### config.mk
export PLATFORM = ihp-sg13g2
export DESIGN_NAME = imem_loader_flat
export DESIGN_NICKNAME = d
export VERILOG_FILES = /design/src/rtl/imem_loader_if.sv /design/src/rtl/imem_loader.sv /design/src/flat_wrapper.sv
export SDC_FILE = /design/constraint.sdc
export NUM_CORES = 1
export LEC_CHECK = 0
export CAP_MARGIN = 25
export CORE_AREA = 20 20 163 166
export CTS_CLUSTER_DIAMETER = 80
export CTS_CLUSTER_SIZE = 5
export DETAILED_ROUTE_END_ITERATION = 10
export DIE_AREA = 0 0 183 186
export DONT_BUFFER_PORTS = 1
export HOLD_SLACK_MARGIN = 0.02
export SLEW_MARGIN = 15
export SYNTH_ARGS = -nofsm -noshare
export SYNTH_HDL_FRONTEND = slang
export SYNTH_SLANG_ARGS = --single-unit
### constraint.sdc
create_clock -name clk -period 2.9 [get_ports clk]
set_input_delay 0.435 -clock clk [delete_from_list [all_inputs] [get_ports clk]]
set_output_delay 0.435 -clock clk [all_outputs]
set_load 0.01 [all_outputs]
### src/rtl/imem_loader_if.sv
// imem_loader_if: host byte stream plus instruction-memory write port.
// slave = the loader (consumes bytes, drives writes); master = its environment.
interface imem_loader_if #(
    parameter int ADDR_W = 8
);
    logic              byte_valid;
    logic [7:0]        byte_data;
    logic              byte_ready;
    logic              imem_we;
    logic [ADDR_W-1:0] imem_addr;
    logic [31:0]       imem_wdata;

    modport master (
        output byte_valid, byte_data,
        input  byte_ready, imem_we, imem_addr, imem_wdata
    );

    modport slave (
        input  byte_valid, byte_data,
        output byte_ready, imem_we, imem_addr, imem_wdata
    );
endinterface

### src/rtl/imem_loader.sv
// imem_loader: fills instruction memory from a framed host byte stream
// (SYNC, WC lo, WC hi, WC little-endian words[, checksum]) and gates the core.
// Ports: clk, reset (sync, active-low), bus (imem_loader_if.slave: byte
// stream in, imem write port out), core_enable, busy, done, error.
// Optional: define IMEM_LOADER_CHECKSUM_EN to require a trailing XOR byte.
module imem_loader #(
    parameter int          ADDR_W    = 8,
    parameter logic [7:0]  SYNC_BYTE = 8'hA5
) (
    input  logic         clk,
    input  logic         reset,
    imem_loader_if.slave bus,
    output logic         core_enable,
    output logic         busy,
    output logic         done,
    output logic         error
);

    localparam int          DEPTH   = 1 << ADDR_W;
    localparam logic [16:0] DEPTH_V = 17'(DEPTH);

    typedef enum logic [2:0] {
        S_IDLE,
        S_LEN0,
        S_LEN1,
        S_DATA,
        S_CHECK,
        S_DONE,
        S_ERROR
    } state_t;

    state_t            state;
    logic [7:0]        wc_lo;
    logic [15:0]       words_left;
    logic [1:0]        bcnt;
    logic [23:0]       word;
    logic [ADDR_W-1:0] widx;

    logic        accept;
    logic [7:0]  din;
    logic [15:0] wc_new;

    // The loader never back-pressures the host.
    assign bus.byte_ready = 1'b1;
    assign accept = bus.byte_valid;
    assign din    = bus.byte_data;
    assign wc_new = {din, wc_lo};

`ifdef IMEM_LOADER_CHECKSUM_EN
    logic [7:0] csum;

    // Running XOR of everything after SYNC; restarts on each SYNC.
    always_ff @(posedge clk) begin
        if (!reset) begin
            csum <= 8'h00;
        end else if (accept) begin
            if (state == S_IDLE || state == S_DONE || state == S_ERROR)
                csum <= 8'h00;
            else
                csum <= csum ^ din;
        end
    end
`endif

    always_ff @(posedge clk) begin
        if (!reset) begin
            state          <= S_IDLE;
            core_enable    <= 1'b0;
            busy           <= 1'b0;
            done           <= 1'b0;
            error          <= 1'b0;
            bus.imem_we    <= 1'b0;
            bus.imem_addr  <= '0;
            bus.imem_wdata <= '0;
            wc_lo          <= '0;
            words_left     <= '0;
            bcnt           <= '0;
            word           <= '0;
            widx           <= '0;
        end else begin
            bus.imem_we <= 1'b0;
            // Index advances in the cycle after each write pulse.
            if (bus.imem_we)
                widx <= widx + 1'b1;

            if (accept) begin
                unique case (state)
                    S_IDLE, S_DONE, S_ERROR: begin
                        if (din == SYNC_BYTE) begin
                            state       <= S_LEN0;
                            busy        <= 1'b1;
                            done        <= 1'b0;
                            error       <= 1'b0;
                            core_enable <= 1'b0;
                        end
                    end
                    S_LEN0: begin
                        wc_lo <= din;
                        state <= S_LEN1;
                    end
                    S_LEN1: begin
                        widx          <= '0;
                        bus.imem_addr <= '0;
                        bcnt          <= '0;
                        words_left    <= wc_new;
                        if ({1'b0, wc_new} > DEPTH_V) begin
                            state <= S_ERROR;
                            busy  <= 1'b0;
                            error <= 1'b1;
                        end else if (wc_new == 16'd0) begin
`ifdef IMEM_LOADER_CHECKSUM_EN
                            state <= S_CHECK;
`else
                            state       <= S_DONE;
                            busy        <= 1'b0;
                            done        <= 1'b1;
                            core_enable <= 1'b1;
`endif
                        end else begin
                            state <= S_DATA;
                        end
                    end
                    S_DATA: begin
                        bcnt <= bcnt + 2'd1;
                        unique case (bcnt)
                            2'd0: word[7:0]   <= din;
                            2'd1: word[15:8]  <= din;
                            2'd2: word[23:16] <= din;
                            2'd3: begin
                                bus.imem_wdata <= {din, word};
                                bus.imem_we    <= 1'b1;
                                bus.imem_addr  <= widx;
                                words_left     <= words_left - 16'd1;
                                if (words_left == 16'd1) begin
`ifdef IMEM_LOADER_CHECKSUM_EN
                                    state <= S_CHECK;
`else
                                    state       <= S_DONE;
                                    busy        <= 1'b0;
                                    done        <= 1'b1;
                                    core_enable <= 1'b1;
`endif
                                end
                            end
                            default: ;
                        endcase
                    end
`ifdef IMEM_LOADER_CHECKSUM_EN
                    S_CHECK: begin
                        busy <= 1'b0;
                        if (din == csum) begin
                            state       <= S_DONE;
                            done        <= 1'b1;
                            core_enable <= 1'b1;
                        end else begin
                            state <= S_ERROR;
                            error <= 1'b1;
                        end
                    end
`endif
                    default: state <= S_IDLE;
                endcase
            end
        end
    end

endmodule

### src/flat_wrapper.sv
// flat-port wrapper written by rule: the top's interface ports become plain ports
module imem_loader_flat 
#(
    parameter int          ADDR_W    = 8,
    parameter logic [7:0]  SYNC_BYTE = 8'hA5
)
  (clk, reset, core_enable, busy, done, error, bus_byte_valid, bus_byte_data, bus_byte_ready, bus_imem_we, bus_imem_addr, bus_imem_wdata);
  imem_loader_if #(.ADDR_W(ADDR_W)) bus_i ();
  input  logic clk;
  input  logic reset;
  output logic core_enable;
  output logic busy;
  output logic done;
  output logic error;
  input wire logic [$bits(bus_i.byte_valid)-1:0] bus_byte_valid;
  input wire logic [$bits(bus_i.byte_data)-1:0] bus_byte_data;
  output wire logic [$bits(bus_i.byte_ready)-1:0] bus_byte_ready;
  output wire logic [$bits(bus_i.imem_we)-1:0] bus_imem_we;
  output wire logic [$bits(bus_i.imem_addr)-1:0] bus_imem_addr;
  output wire logic [$bits(bus_i.imem_wdata)-1:0] bus_imem_wdata;
  assign bus_i.byte_valid = bus_byte_valid;
  assign bus_i.byte_data = bus_byte_data;
  assign bus_byte_ready = bus_i.byte_ready;
  assign bus_imem_we = bus_i.imem_we;
  assign bus_imem_addr = bus_i.imem_addr;
  assign bus_imem_wdata = bus_i.imem_wdata;
  imem_loader #(.ADDR_W(ADDR_W), .SYNC_BYTE(SYNC_BYTE)) u_core (.clk(clk), .reset(reset), .bus(bus_i), .core_enable(core_enable), .busy(busy), .done(done), .error(error));
endmodule
# After elaboration in Yosys (flattened, before gate mapping)
# Cells that the tools add are included.
classes:
  add_sub_neg: 3
  order_cmp: 1
  eq_ne: 17
  muxes: 29
  n_reduce_logical: 19
op_table:
  columns: ["cell", "n"]
  rows:
  - ["8-bit two-way mux", 4]
  - ["16-bit case mux with 2 select lines", 1]
  - ["3-bit AND reduction", 6]
  - ["16-bit by 1-bit equality test with 1-bit output (second input constant)", 1]
  - ["16-bit by 9-bit greater-than comparator with 1-bit output (second input constant)", 1]
  - ["16-bit logical NOT", 1]
  - ["16-bit two-way mux", 1]
  - ["8-bit case mux with 2 select lines", 1]
  - ["16-bit by 1-bit subtractor with 16-bit output (second input constant)", 1]
  - ["3-bit two-way mux", 5]
  - ["1-bit two-way mux", 12]
  - ["3-bit case mux with 4 select lines", 1]
  - ["2-bit by 1-bit != test with 1-bit output (second input constant)", 5]
  - ["8-bit by 1-bit adder with 8-bit output (second input constant)", 1]
  - ["8-bit equality test (second input constant)", 1]
  - ["4-bit AND reduction", 2]
  - ["7-bit AND reduction", 1]
  - ["3-bit by 2-bit equality test with 1-bit output (second input constant)", 2]
  - ["3-bit equality test (second input constant)", 2]
  - ["1-bit case mux with 3 select lines", 2]
  - ["6-bit AND reduction", 1]
  - ["2-bit equality test (second input constant)", 2]
  - ["2-bit case mux with 2 select lines", 1]
  - ["2-bit AND reduction", 2]
  - ["other kinds (11)", 12]
totals:
  regBits: 105
  word_cells: 83

# Longest topological paths before layout
# Gate-level depths: netlist of the first run.
depth:
  ltp_word: 4
  depth_mapped: 9

# Worst setup path before layout of the first run
# Ideal clock, no wire load.
synth_path:
  path_type: "input -> register"
  from: "input port bus_byte_valid"
  to: "register u_core.word[15]"
  setup_time_ps: 124
  arrival_ps: 1237
  setup_slack_ps: 1539
  cell_stages: 9
  n_path_buf: 4
  cell_sequence: "buf_8 -> nand3b_1 -> buf_4 -> or2_1 -> buf_4 -> nor3_2 -> buf_8 -> nand2_1 -> a21oi_2"
synth_via:
  elab_chain_cells: 1
synth_rtl:
  columns: ["element", "line_no", "source"]
  rows:
  - ["start, declared", "flat_wrapper.sv:15", "input wire logic [$bits(bus_i.byte_valid)-1:0] bus_byte_valid;"]
  - ["3-bit AND reduction (no source line)", null, null]
  - ["end signal, assigned", "imem_loader.sv:127", "2'd1: word[15:8] <= din;"]
  - ["end, declared", "imem_loader.sv:36", "logic [23:0] word;"]
# Every way passes these cells.
# A chain may end at the register's enable or synchronous reset.

# Worst setup path in the final report of the first run
layout_path:
  from: "register u_core.state[1]"
  to: "register, netlist name u_core.bus.imem_wdata[17]"
layout_via:
  elab_chain_cells: 2
layout_rtl:
  columns: ["element", "line_no", "source"]
  rows:
  - ["start, declared", "imem_loader.sv:32", "state_t state;"]
  - ["start signal, assigned", "imem_loader.sv:67", "state <= S_IDLE;"]
  - ["start signal, assigned", "imem_loader.sv:90", "state <= S_LEN0;"]
  - ["start signal, assigned", "imem_loader.sv:99", "state <= S_LEN1;"]
  - ["3-bit by 2-bit equality test with 1-bit output", "imem_loader.sv:87", "unique case (state)"]
  - ["3-bit AND reduction (no source line)", null, null]
# Every way passes these cells.

==> results of run 1 <==
==> routing by layer <==
layer | track usage | vias up | part of all wire
Metal5 | 0 | - | 0
Metal4 | 0 | 0 | 0.030
Metal3 | 0.111 | 74 | 0.47
Metal2 | 0.164 | 1786 | 0.50
Metal1 | - | 2130 | -
==> cell usage after synthesis, types with 2 or more instances <==
cell type | count | share of area
and3_1 | 2 | 0.0027
nand4_1 | 4 | 0.0046
a21oi_1 | 77 | 0.073
buf_2 | 17 | 0.016
nor4_1 | 7 | 0.0080
inv_1 | 22 | 0.013
nand3b_1 | 6 | 0.0080
a21oi_2 | 2 | 0.0030
or2_1 | 4 | 0.0038
xnor2_1 | 8 | 0.012
nor3_1 | 10 | 0.0095
nand3_1 | 12 | 0.011
o21ai_1 | 61 | 0.058
dfrbpq_1 | 105 | 0.54
buf_1 | 24 | 0.018
a22oi_1 | 5 | 0.0057
mux2_1 | 8 | 0.015
nand2_1 | 88 | 0.067
nand2b_1 | 30 | 0.028
or4_1 | 4 | 0.0061
buf_8 | 9 | 0.022
xor2_1 | 3 | 0.0046
a21o_1 | 11 | 0.015
nor2b_1 | 4 | 0.0038
nor2_1 | 21 | 0.016
buf_4 | 5 | 0.0076
and2_1 | 19 | 0.018
or3_1 | 2 | 0.0027
==> sequential cells by signal, summed over array words and instances (netlist names) <==
register and flops:
u_core.bus.imem_we 1, u_core.core_enable 1, u_core.bus.imem_wdata 32, u_core.state 3
u_core.bcnt 2, u_core.busy 1, u_core.wc_lo 8, u_core.bus.imem_addr 8
u_core.widx 8, u_core.words_left 16, u_core.error 1, u_core.word 24
==> kinds of logic (layout without fill, tap and decap cells) <==
kind of cell / Yosys count / after routing
flip-flops: 105 / 105
multiplexers: 8 / 8
other: 1 / 106
XOR/XNOR: 11 / 11
buffers and inverters: 78 / 86
AND/OR/NAND/NOR: 218 / 218
AO/OA/AOI/OAI: 156 / 156
==> power by group through the flow <==
stage	registers, mW	clock network [mW]	logic [mW]
final	2.02	1.25	0.185
after global routing	2.02	1.33	0.205
after CTS	2.02	1.28	0.181
after detailed placement	2.04	0	0.178
after global placement	2.04	0	0.175
after floorplan	2.02	0	0.186
==> final cells by class <==
type	instances	area [µm²]
clock inverters	7	38.1
flip-flops and latches	105	5140
repair buffers	39	283
multi-input cells	393	3670
fillers	1114	9160
tie cells	106	769
inverters	23	131
clock buffers	17	749
==> how the worst min path moves through the flow <==
stage	cells after the start	endpoint	slack [ns]
floorplan	2	u_core.words_left[13]	0.27
detailed placement	2	u_core.bus.imem_wdata[2]	0.29
global placement	2	u_core.bus.imem_wdata[5]	0.28
global route	2	u_core.word[12]	0.22
CTS	1	u_core.wc_lo[3]	0.21
finish	1	u_core.wc_lo[3]	0.23
==> per-stage QoR <==
stage	hold WS [ns]	cell area, µm²	utilization	std cells
after floorplan	0.272	10300	-	682
after global placement	0.283	9990	0.501	666
after detailed placement	0.290	9990	0.501	666
after CTS	0.212	10800	0.541	690
after global routing	0.218	10800	0.541	690
final	0.231	10800	0.541	690
==> results.ini, run 1 <==
[clocking]
clock-sinks=105
clkLatencyLatePin_ns=0.30
cts_setup_buffers=0
hold_buffers=0
h-tree-depth=4
cts_tree=built
cts_buffers=17
cts_buffer_depth=2
clkSlewWorstSetupHoldPaths_ns=0.03
cts_resized=0
cts_root_buf=buf_8

[timing]
clock.fmax_mhz=592
tns_ns=0
slew_headroom=0.877
hold_violations=0
fin_worst_skew_ns=0.0104
finalCriticalPeriod_ns=1.69
setup_ws_ns=1.21
rsz0062_at_grt=false
drv_slew=0
drv_fanout=1
setup_viol=0
tightest_slew_ns=0.308
fin_crit_sh=0.583

[worst_hold_path]
min_path_type=in -> reg
min_from=reset

[layout]
syn2layout_area_growth_pct=12.8
final_common_cell=tiehi
drive_gt1_frac=0.0348
final_cell_mix=106 x tiehi, 105 x dfrbpq_1, 88 x nand2_1
nNetsFinal=696
antennaDiodeCount=0

[power_and_ir_drop]
p_leak_nw=619
switching_share=0.160
power_frac_comb=0.054
p_int_mw=2.90
p_switching_uw=551
clockPowerShare=0.361
pwr-share-seq=0.585
powerDensity_nw_per_um2=320
fin_total_pwr_mw=3.45
ir_worst_vdd_uv=7270

[routing]
vias=3990
via_per_inst=5.78
ant_nets=0
wl_metal3_mm=7.73
drt-pass1-iter-count=4
wl_metal4_um=502
drt-metal2-wl_mm=8.35
drt_iter0_markers=190
wire_per_inst_um=24.0
drt-total-wl_mm=16.6
drc=0

[global_routing]
antenna_found_initial=0
grt_pass1_wl_mm=26.2
overflow=0
grt_pass1_vias=3980
grt_usage=0.0672
grt_max_degree=18

[logic_synthesis]
yosys_warnings=1
avgSynthCellArea_um2=16.6
synth-simple-area-share=0.197
netlist_area_um2=9560
ys.flop_type=dfrbpq_1
synthMuxAreaShare=0.0152
ys_seq_elements=105
ys_seq_area_frac=0.538
synth_comb_area_leader=simple AND/OR/NAND/NOR gates
synth-xor-area-share=0.0167
syn_inst=577
yosys.cell_types.count=35
synth_compound_area_frac=0.154

[floorplan]
num_io_pins=57
start_util=0.480
rows=37
die_width_um=183
die_area_um2=34000
die_h_um=186
core_um2=19900
n_tap_cell=0

[placement]
port_buffers=0
place_congestion=0.517
pre_cts_ws_ns=1.12
post-dp-hpwl_mm=12.3

[critical_path]
r2r_slack_ns=1.21
cp_cell_sequence=nand3b_1 > or2_1 > buf_1 > buf_1 > buf_1 > o21ai_1 > a21oi_1
cpMostUsedCell=buf_1
slowest_delay_ns=0.27
cp-startpoint=u_core.state[1]
slowest_stage=dfrbpq_1
critPathKind=reg -> reg
worstReg2RegEnd=u_core.bus.imem_wdata[17]
cp_top_family=buffers and inverters
critPathMaxFanout=8
end_kind=register
crit_buf_inv=3
critPathRequiredTime_ns=3.07
cp-start-kind=register
endpoint=u_core.bus.imem_wdata[17]
path_depth=7
rr_startpoint=u_core.state[1]
ff2ff_path_depth=7
worstPathArrival_ns=1.86

[flow_run]
drv_cap=0

[status]
status=finished with violations
violations=fanout limit

(Power assumes the default switching activity.)
==> run 2, diff against run 1 <==
==> constraint.sdc (replaced) <==
create_clock -name clk -period 1.75 [get_ports clk]
set_input_delay 0.2625 -clock clk [delete_from_list [all_inputs] [get_ports clk]]
set_output_delay 0.2625 -clock clk [all_outputs]
set_load 0.01 [all_outputs]
==> results.ini, run 2 (synthesis results as in run 1) <==
[timing]
hold_violations=0
finalCriticalPeriod_ns=1.50
tightest_slew_ns=0.328
drv_slew=0
clock.fmax_mhz=668
tns_ns=0
slew_headroom=0.869
fin_crit_sh=0.855
drv_fanout=1
setup_viol=0
fin_worst_skew_ns=0.00532
rsz0062_at_grt=false

[routing]
drt-pass1-iter-count=4
vias=3985
via_per_inst=5.75
wl_metal4_um=291
drt_iter0_markers=178
ant_nets=0
wl_metal3_mm=7.80
drc=0
drt-total-wl_mm=16.9
top_layer_used=Metal4
drt-metal2-wl_mm=8.83
wire_per_inst_um=24.4

[floorplan]
die_area_um2=34000
start_util=0.480
core_um2=19900
rows=37
die_width_um=183
num_io_pins=57
n_tap_cell=0
die_h_um=186

[layout]
antennaDiodeCount=0
seqCellArea_um2=5140
top_regs=u_core.bus.imem_wdata x32, u_core.word x24, u_core.words_left x16
largest_register_ffs=32
final_cell_mix=106 x tiehi, 105 x dfrbpq_1, 88 x nand2_1
multi_input_area_um2=3670
n_fill_cell=1124
nNetsFinal=699
top_register=u_core.bus.imem_wdata
drive_gt1_frac=0.0375
syn2layout_area_growth_pct=13.2
final_common_cell=tiehi

[clocking]
cts_setup_buffers=0
clock-sinks=105
cts_root_buf=buf_8
cts_buffers=17
h-tree-depth=4
hold_buffers=0
cts_buffer_depth=2
clkSlewWorstSetupHoldPaths_ns=0.03
cts_resized=0
clkLatencyLatePin_ns=0.29
cts_tree=built

[placement]
place_congestion=0.518
post-dp-hpwl_mm=12.7
port_buffers=0

[critical_path]
critPathMaxFanout=8
cp-start-kind=register
slowest_delay_ns=0.35
cp_top_family=compound AO/OA/AOI/OAI gates
slowest_stage=o21ai_1
cpMostUsedCell=o21ai_1
endpoint=u_core.bus.imem_addr[5]
ff2ff_path_depth=6
rr_startpoint=u_core.state[1]
critPathRequiredTime_ns=1.92
worstPathArrival_ns=1.67
critPathKind=reg -> reg
end_kind=register
r2r_slack_ns=0.25
crit_buf_inv=1
cp_cell_sequence=nand3b_1 > o21ai_1 > a21oi_2 > buf_1 > nand2_1 > o21ai_1
cp-startpoint=u_core.state[1]
path_depth=6
worstReg2RegEnd=u_core.bus.imem_addr[5]

[global_routing]
grt_usage=0.0677
grt_pass1_wl_mm=26.4
antenna_found_initial=0
overflow=0
grt_pass1_vias=4059
grt_max_degree=18

[power_and_ir_drop]
ir_worst_vdd_uv=5380
p_leak_nw=617
fin_total_pwr_mw=5.73
powerDensity_nw_per_um2=530

[status]
status=finished with violations
violations=fanout limit

[worst_hold_path]
min_path_type=in -> reg

[flow_run]
drv_cap=0

==> run 2: cell count changes in the layout (fill, tap and decap cells not counted), sizes merged <==
cell and change:
buf +3
==> run 2: worst min-delay path by stage <==
stage / from / endpoint / cells past startpoint
floorplan: u_core.words_left[13] / u_core.words_left[13] / 2
finish: reset / u_core.wc_lo[6] / 1
detailed placement: u_core.word[19] / u_core.bus.imem_wdata[19] / 2
CTS: reset / u_core.state[1] / 2
global route: reset / u_core.wc_lo[3] / 1
global placement: u_core.word[23] / u_core.bus.imem_wdata[23] / 2
==> run 2: routing by layer <==
| metal | GRT usage | up-vias |
|---|---|---|
| Metal1 | - | 2141 |
| Metal2 | 0.165 | 1790 |
| Metal3 | 0.112 | 54 |
| Metal4 | 0.000403 | 0 |
| Metal5 | 0 | - |
==> run 2: layout make-up <==
cell class	count	share of cell area
multi-input cells	393	0.339
tie cells	106	0.0711
clock inverters	7	0.00352
inverters	23	0.0121
repair buffers	42	0.0298
clock buffers	17	0.0692
flip-flops and latches	105	0.475
==> run 2: power breakdown <==
| group | internal [mW] | switching [mW] |
|---|---|---|
| sequential | 3.31 | 0.0350 |
| combinational | 0.115 | 0.193 |
| clock | 1.38 | 0.699 |
| total | 4.81 | 0.927 |
==> run 2: per-stage QoR <==
stage | worst slack (ns) | area, µm² | std cells | util | hold WS [ns]
6_report | 0.254 | 10800 | 693 | 0.543 | 0.0556
5_1_grt | 0.0956 | 10800 | 693 | 0.543 | 0.0386
4_1_cts | 0.220 | 10800 | 693 | 0.543 | 0.0523
3_5_place_dp | 0.259 | 10000 | 669 | 0.503 | 0.288
3_3_place_gp | 0.349 | 10000 | 669 | 0.503 | 0.282
2_1_floorplan | 0.561 | 10300 | 682 | - | 0.272
==> run 3, diff against run 2 <==
--- a/config.mk
+++ b/config.mk
@@ -13,6 +13,8 @@
 export DIE_AREA = 0 0 183 186
 export DONT_BUFFER_PORTS = 1
 export HOLD_SLACK_MARGIN = 0.02
+export PLACE_DENSITY = 0.67
+export SETUP_SLACK_MARGIN = 0.4
 export SLEW_MARGIN = 15
 export SYNTH_ARGS = -nofsm -noshare
 export SYNTH_HDL_FRONTEND = slang
==> constraint.sdc (replaced) <==
create_clock -name clk -period 1.2 [get_ports clk]
set_input_delay 0.18 -clock clk [delete_from_list [all_inputs] [get_ports clk]]
set_output_delay 0.18 -clock clk [all_outputs]
set_load 0.01 [all_outputs]
==> results.ini, run 3 (synthesis results as in run 1) <==
[layout]
final_common_cell=tiehi
top_regs=u_core.bus.imem_wdata x32, u_core.word x24, u_core.words_left x16
design_area_um2=12800
nNetsFinal=777
final_cell_mix=106 x tiehi, 97 x dfrbpq_1, 65 x nand2_2
largest_register_ffs=32
drive_gt1_frac=0.291
syn2layout_area_growth_pct=33.8
antennaDiodeCount=0
top_register=u_core.bus.imem_wdata

[timing]
tightest_slew_ns=0.243
rsz0062_at_grt=true
fin_crit_sh=0.998
clock.fmax_mhz=835
hold_violations=0
slew_headroom=0.903
finalCriticalPeriod_ns=1.20
drv_slew=0
drv_fanout=1
fin_worst_skew_ns=0.0130
setup_viol=0

[clocking]
clock-sinks=105
h-tree-depth=4
cts_buffers=17
clkSlewWorstSetupHoldPaths_ns=0.03
cts_tree=built
cts_root_buf=buf_8
cts_buffer_depth=2
clkLatencyLatePin_ns=0.30

[floorplan]
rows=37
num_io_pins=57
core_um2=19900
n_tap_cell=0
start_util=0.480
die_area_um2=34000
die_h_um=186
die_width_um=183

[worst_hold_path]
min_path_type=in -> reg

[global_routing]
antenna_found_initial=0
grt_pass1_wl_mm=30.0
overflow=0
grt_usage=0.0771
grt_max_degree=17
grt_pass1_vias=4388

[routing]
via_per_inst=5.80
wl_metal3_mm=8.30
drt-pass1-iter-count=4
wire_per_inst_um=26.1
ant_nets=0
drt-metal2-wl_mm=11.1
drc=0
drt_iter0_markers=257
drt-total-wl_mm=20.3
vias=4520
wl_metal4_um=927

[placement]
place_congestion=0.489
dpl-instance-area_um2=10200
port_buffers=0
post-dp-hpwl_mm=12.7

[critical_path]
slowest_delay_ns=0.19
cp_cell_sequence=buf_2 > buf_8 > buf_16 > and2_1 > nand3_1 > buf_2 > o21ai_1 > a21o_1
end_kind=register
critPathMaxFanout=7
cp_top_family=buffers and inverters
critPathKind=reg -> reg
slowest_stage=dfrbpq_2
cpMostUsedCell=buf_2
worstPathArrival_ns=1.37
crit_buf_inv=4
critPathRequiredTime_ns=1.38
cp-start-kind=register

[power_and_ir_drop]
p_leak_nw=546
powerDensity_nw_per_um2=693
fin_total_pwr_mw=8.86
ir_worst_vdd_uv=9720

[flow_run]
drv_cap=0

[status]
status=finished with violations
violations=fanout limit

run 3: power by group:
| group | internal (mW) | switching (mW) | total, mW |
|---|---|---|---|
| sequential | 4.83 | 0.0409 | 4.87 |
| combinational | 0.377 | 0.444 | 0.822 |
| clock | 2.09 | 1.08 | 3.16 |
| total | 7.30 | 1.56 | 8.86 |
run 3: final cells by class:
class	instances	area [µm²]
timing repair buffer	120	1580
clock buffer	25	807
sequential	105	5160
tie	106	769
clock inverter	7	38.1
multi-input combinational	393	4300
inverter	23	138
fill	935	7150
run 3: metrics by stage:
stage | util | cells | hold slack [ns] | setup slack, ns | setup TNS [ns]
4_1_cts | 0.619 | 767 | 0.0315 | 0.0692 | 0
3_5_place_dp | 0.513 | 687 | 0.286 | -0.0220 | -0.0251
5_1_grt | 0.642 | 779 | 0.0352 | -0.0885 | -1.81
2_1_floorplan | - | 682 | 0.272 | 0.0690 | 0
6_report | 0.642 | 779 | 0.0390 | 0.00180 | 0
3_3_place_gp | 0.513 | 687 | 0.285 | 0.0211 | 0
run 3: metal layers:
layer,global-route usage,up-vias,part of all wire
Metal1,-,2305,-
Metal5,0,-,0
Metal2,0.201,2082,0.55
Metal3,0.115,133,0.41
Metal4,0.00363,0,0.046
run 3: timing repair:
| action | in CTS | in global routing |
|---|---|---|
| pin swaps | 74 | 49 |
| endpoints found under the hold margin | 43 | 0 |
| resized for setup | 153 | 68 |
| hold buffers | 10 | 0 |
| setup buffers | 38 | 11 |
| endpoints found under the setup margin | 104 | 105 |
run 3: final timing paths:
check	from	cells past startpoint	slack [ns]	end
worst max-delay path	u_core.state[1]	8	0.002	u_core.words_left[6]
worst min-delay path	bus_byte_data[5]	2	0.04	u_core.words_left[13]
worst max register to register	u_core.state[1]	8	0.002	u_core.words_left[6]
worst min register to register	u_core.word[9]	2	0.30	u_core.bus.imem_wdata[9]
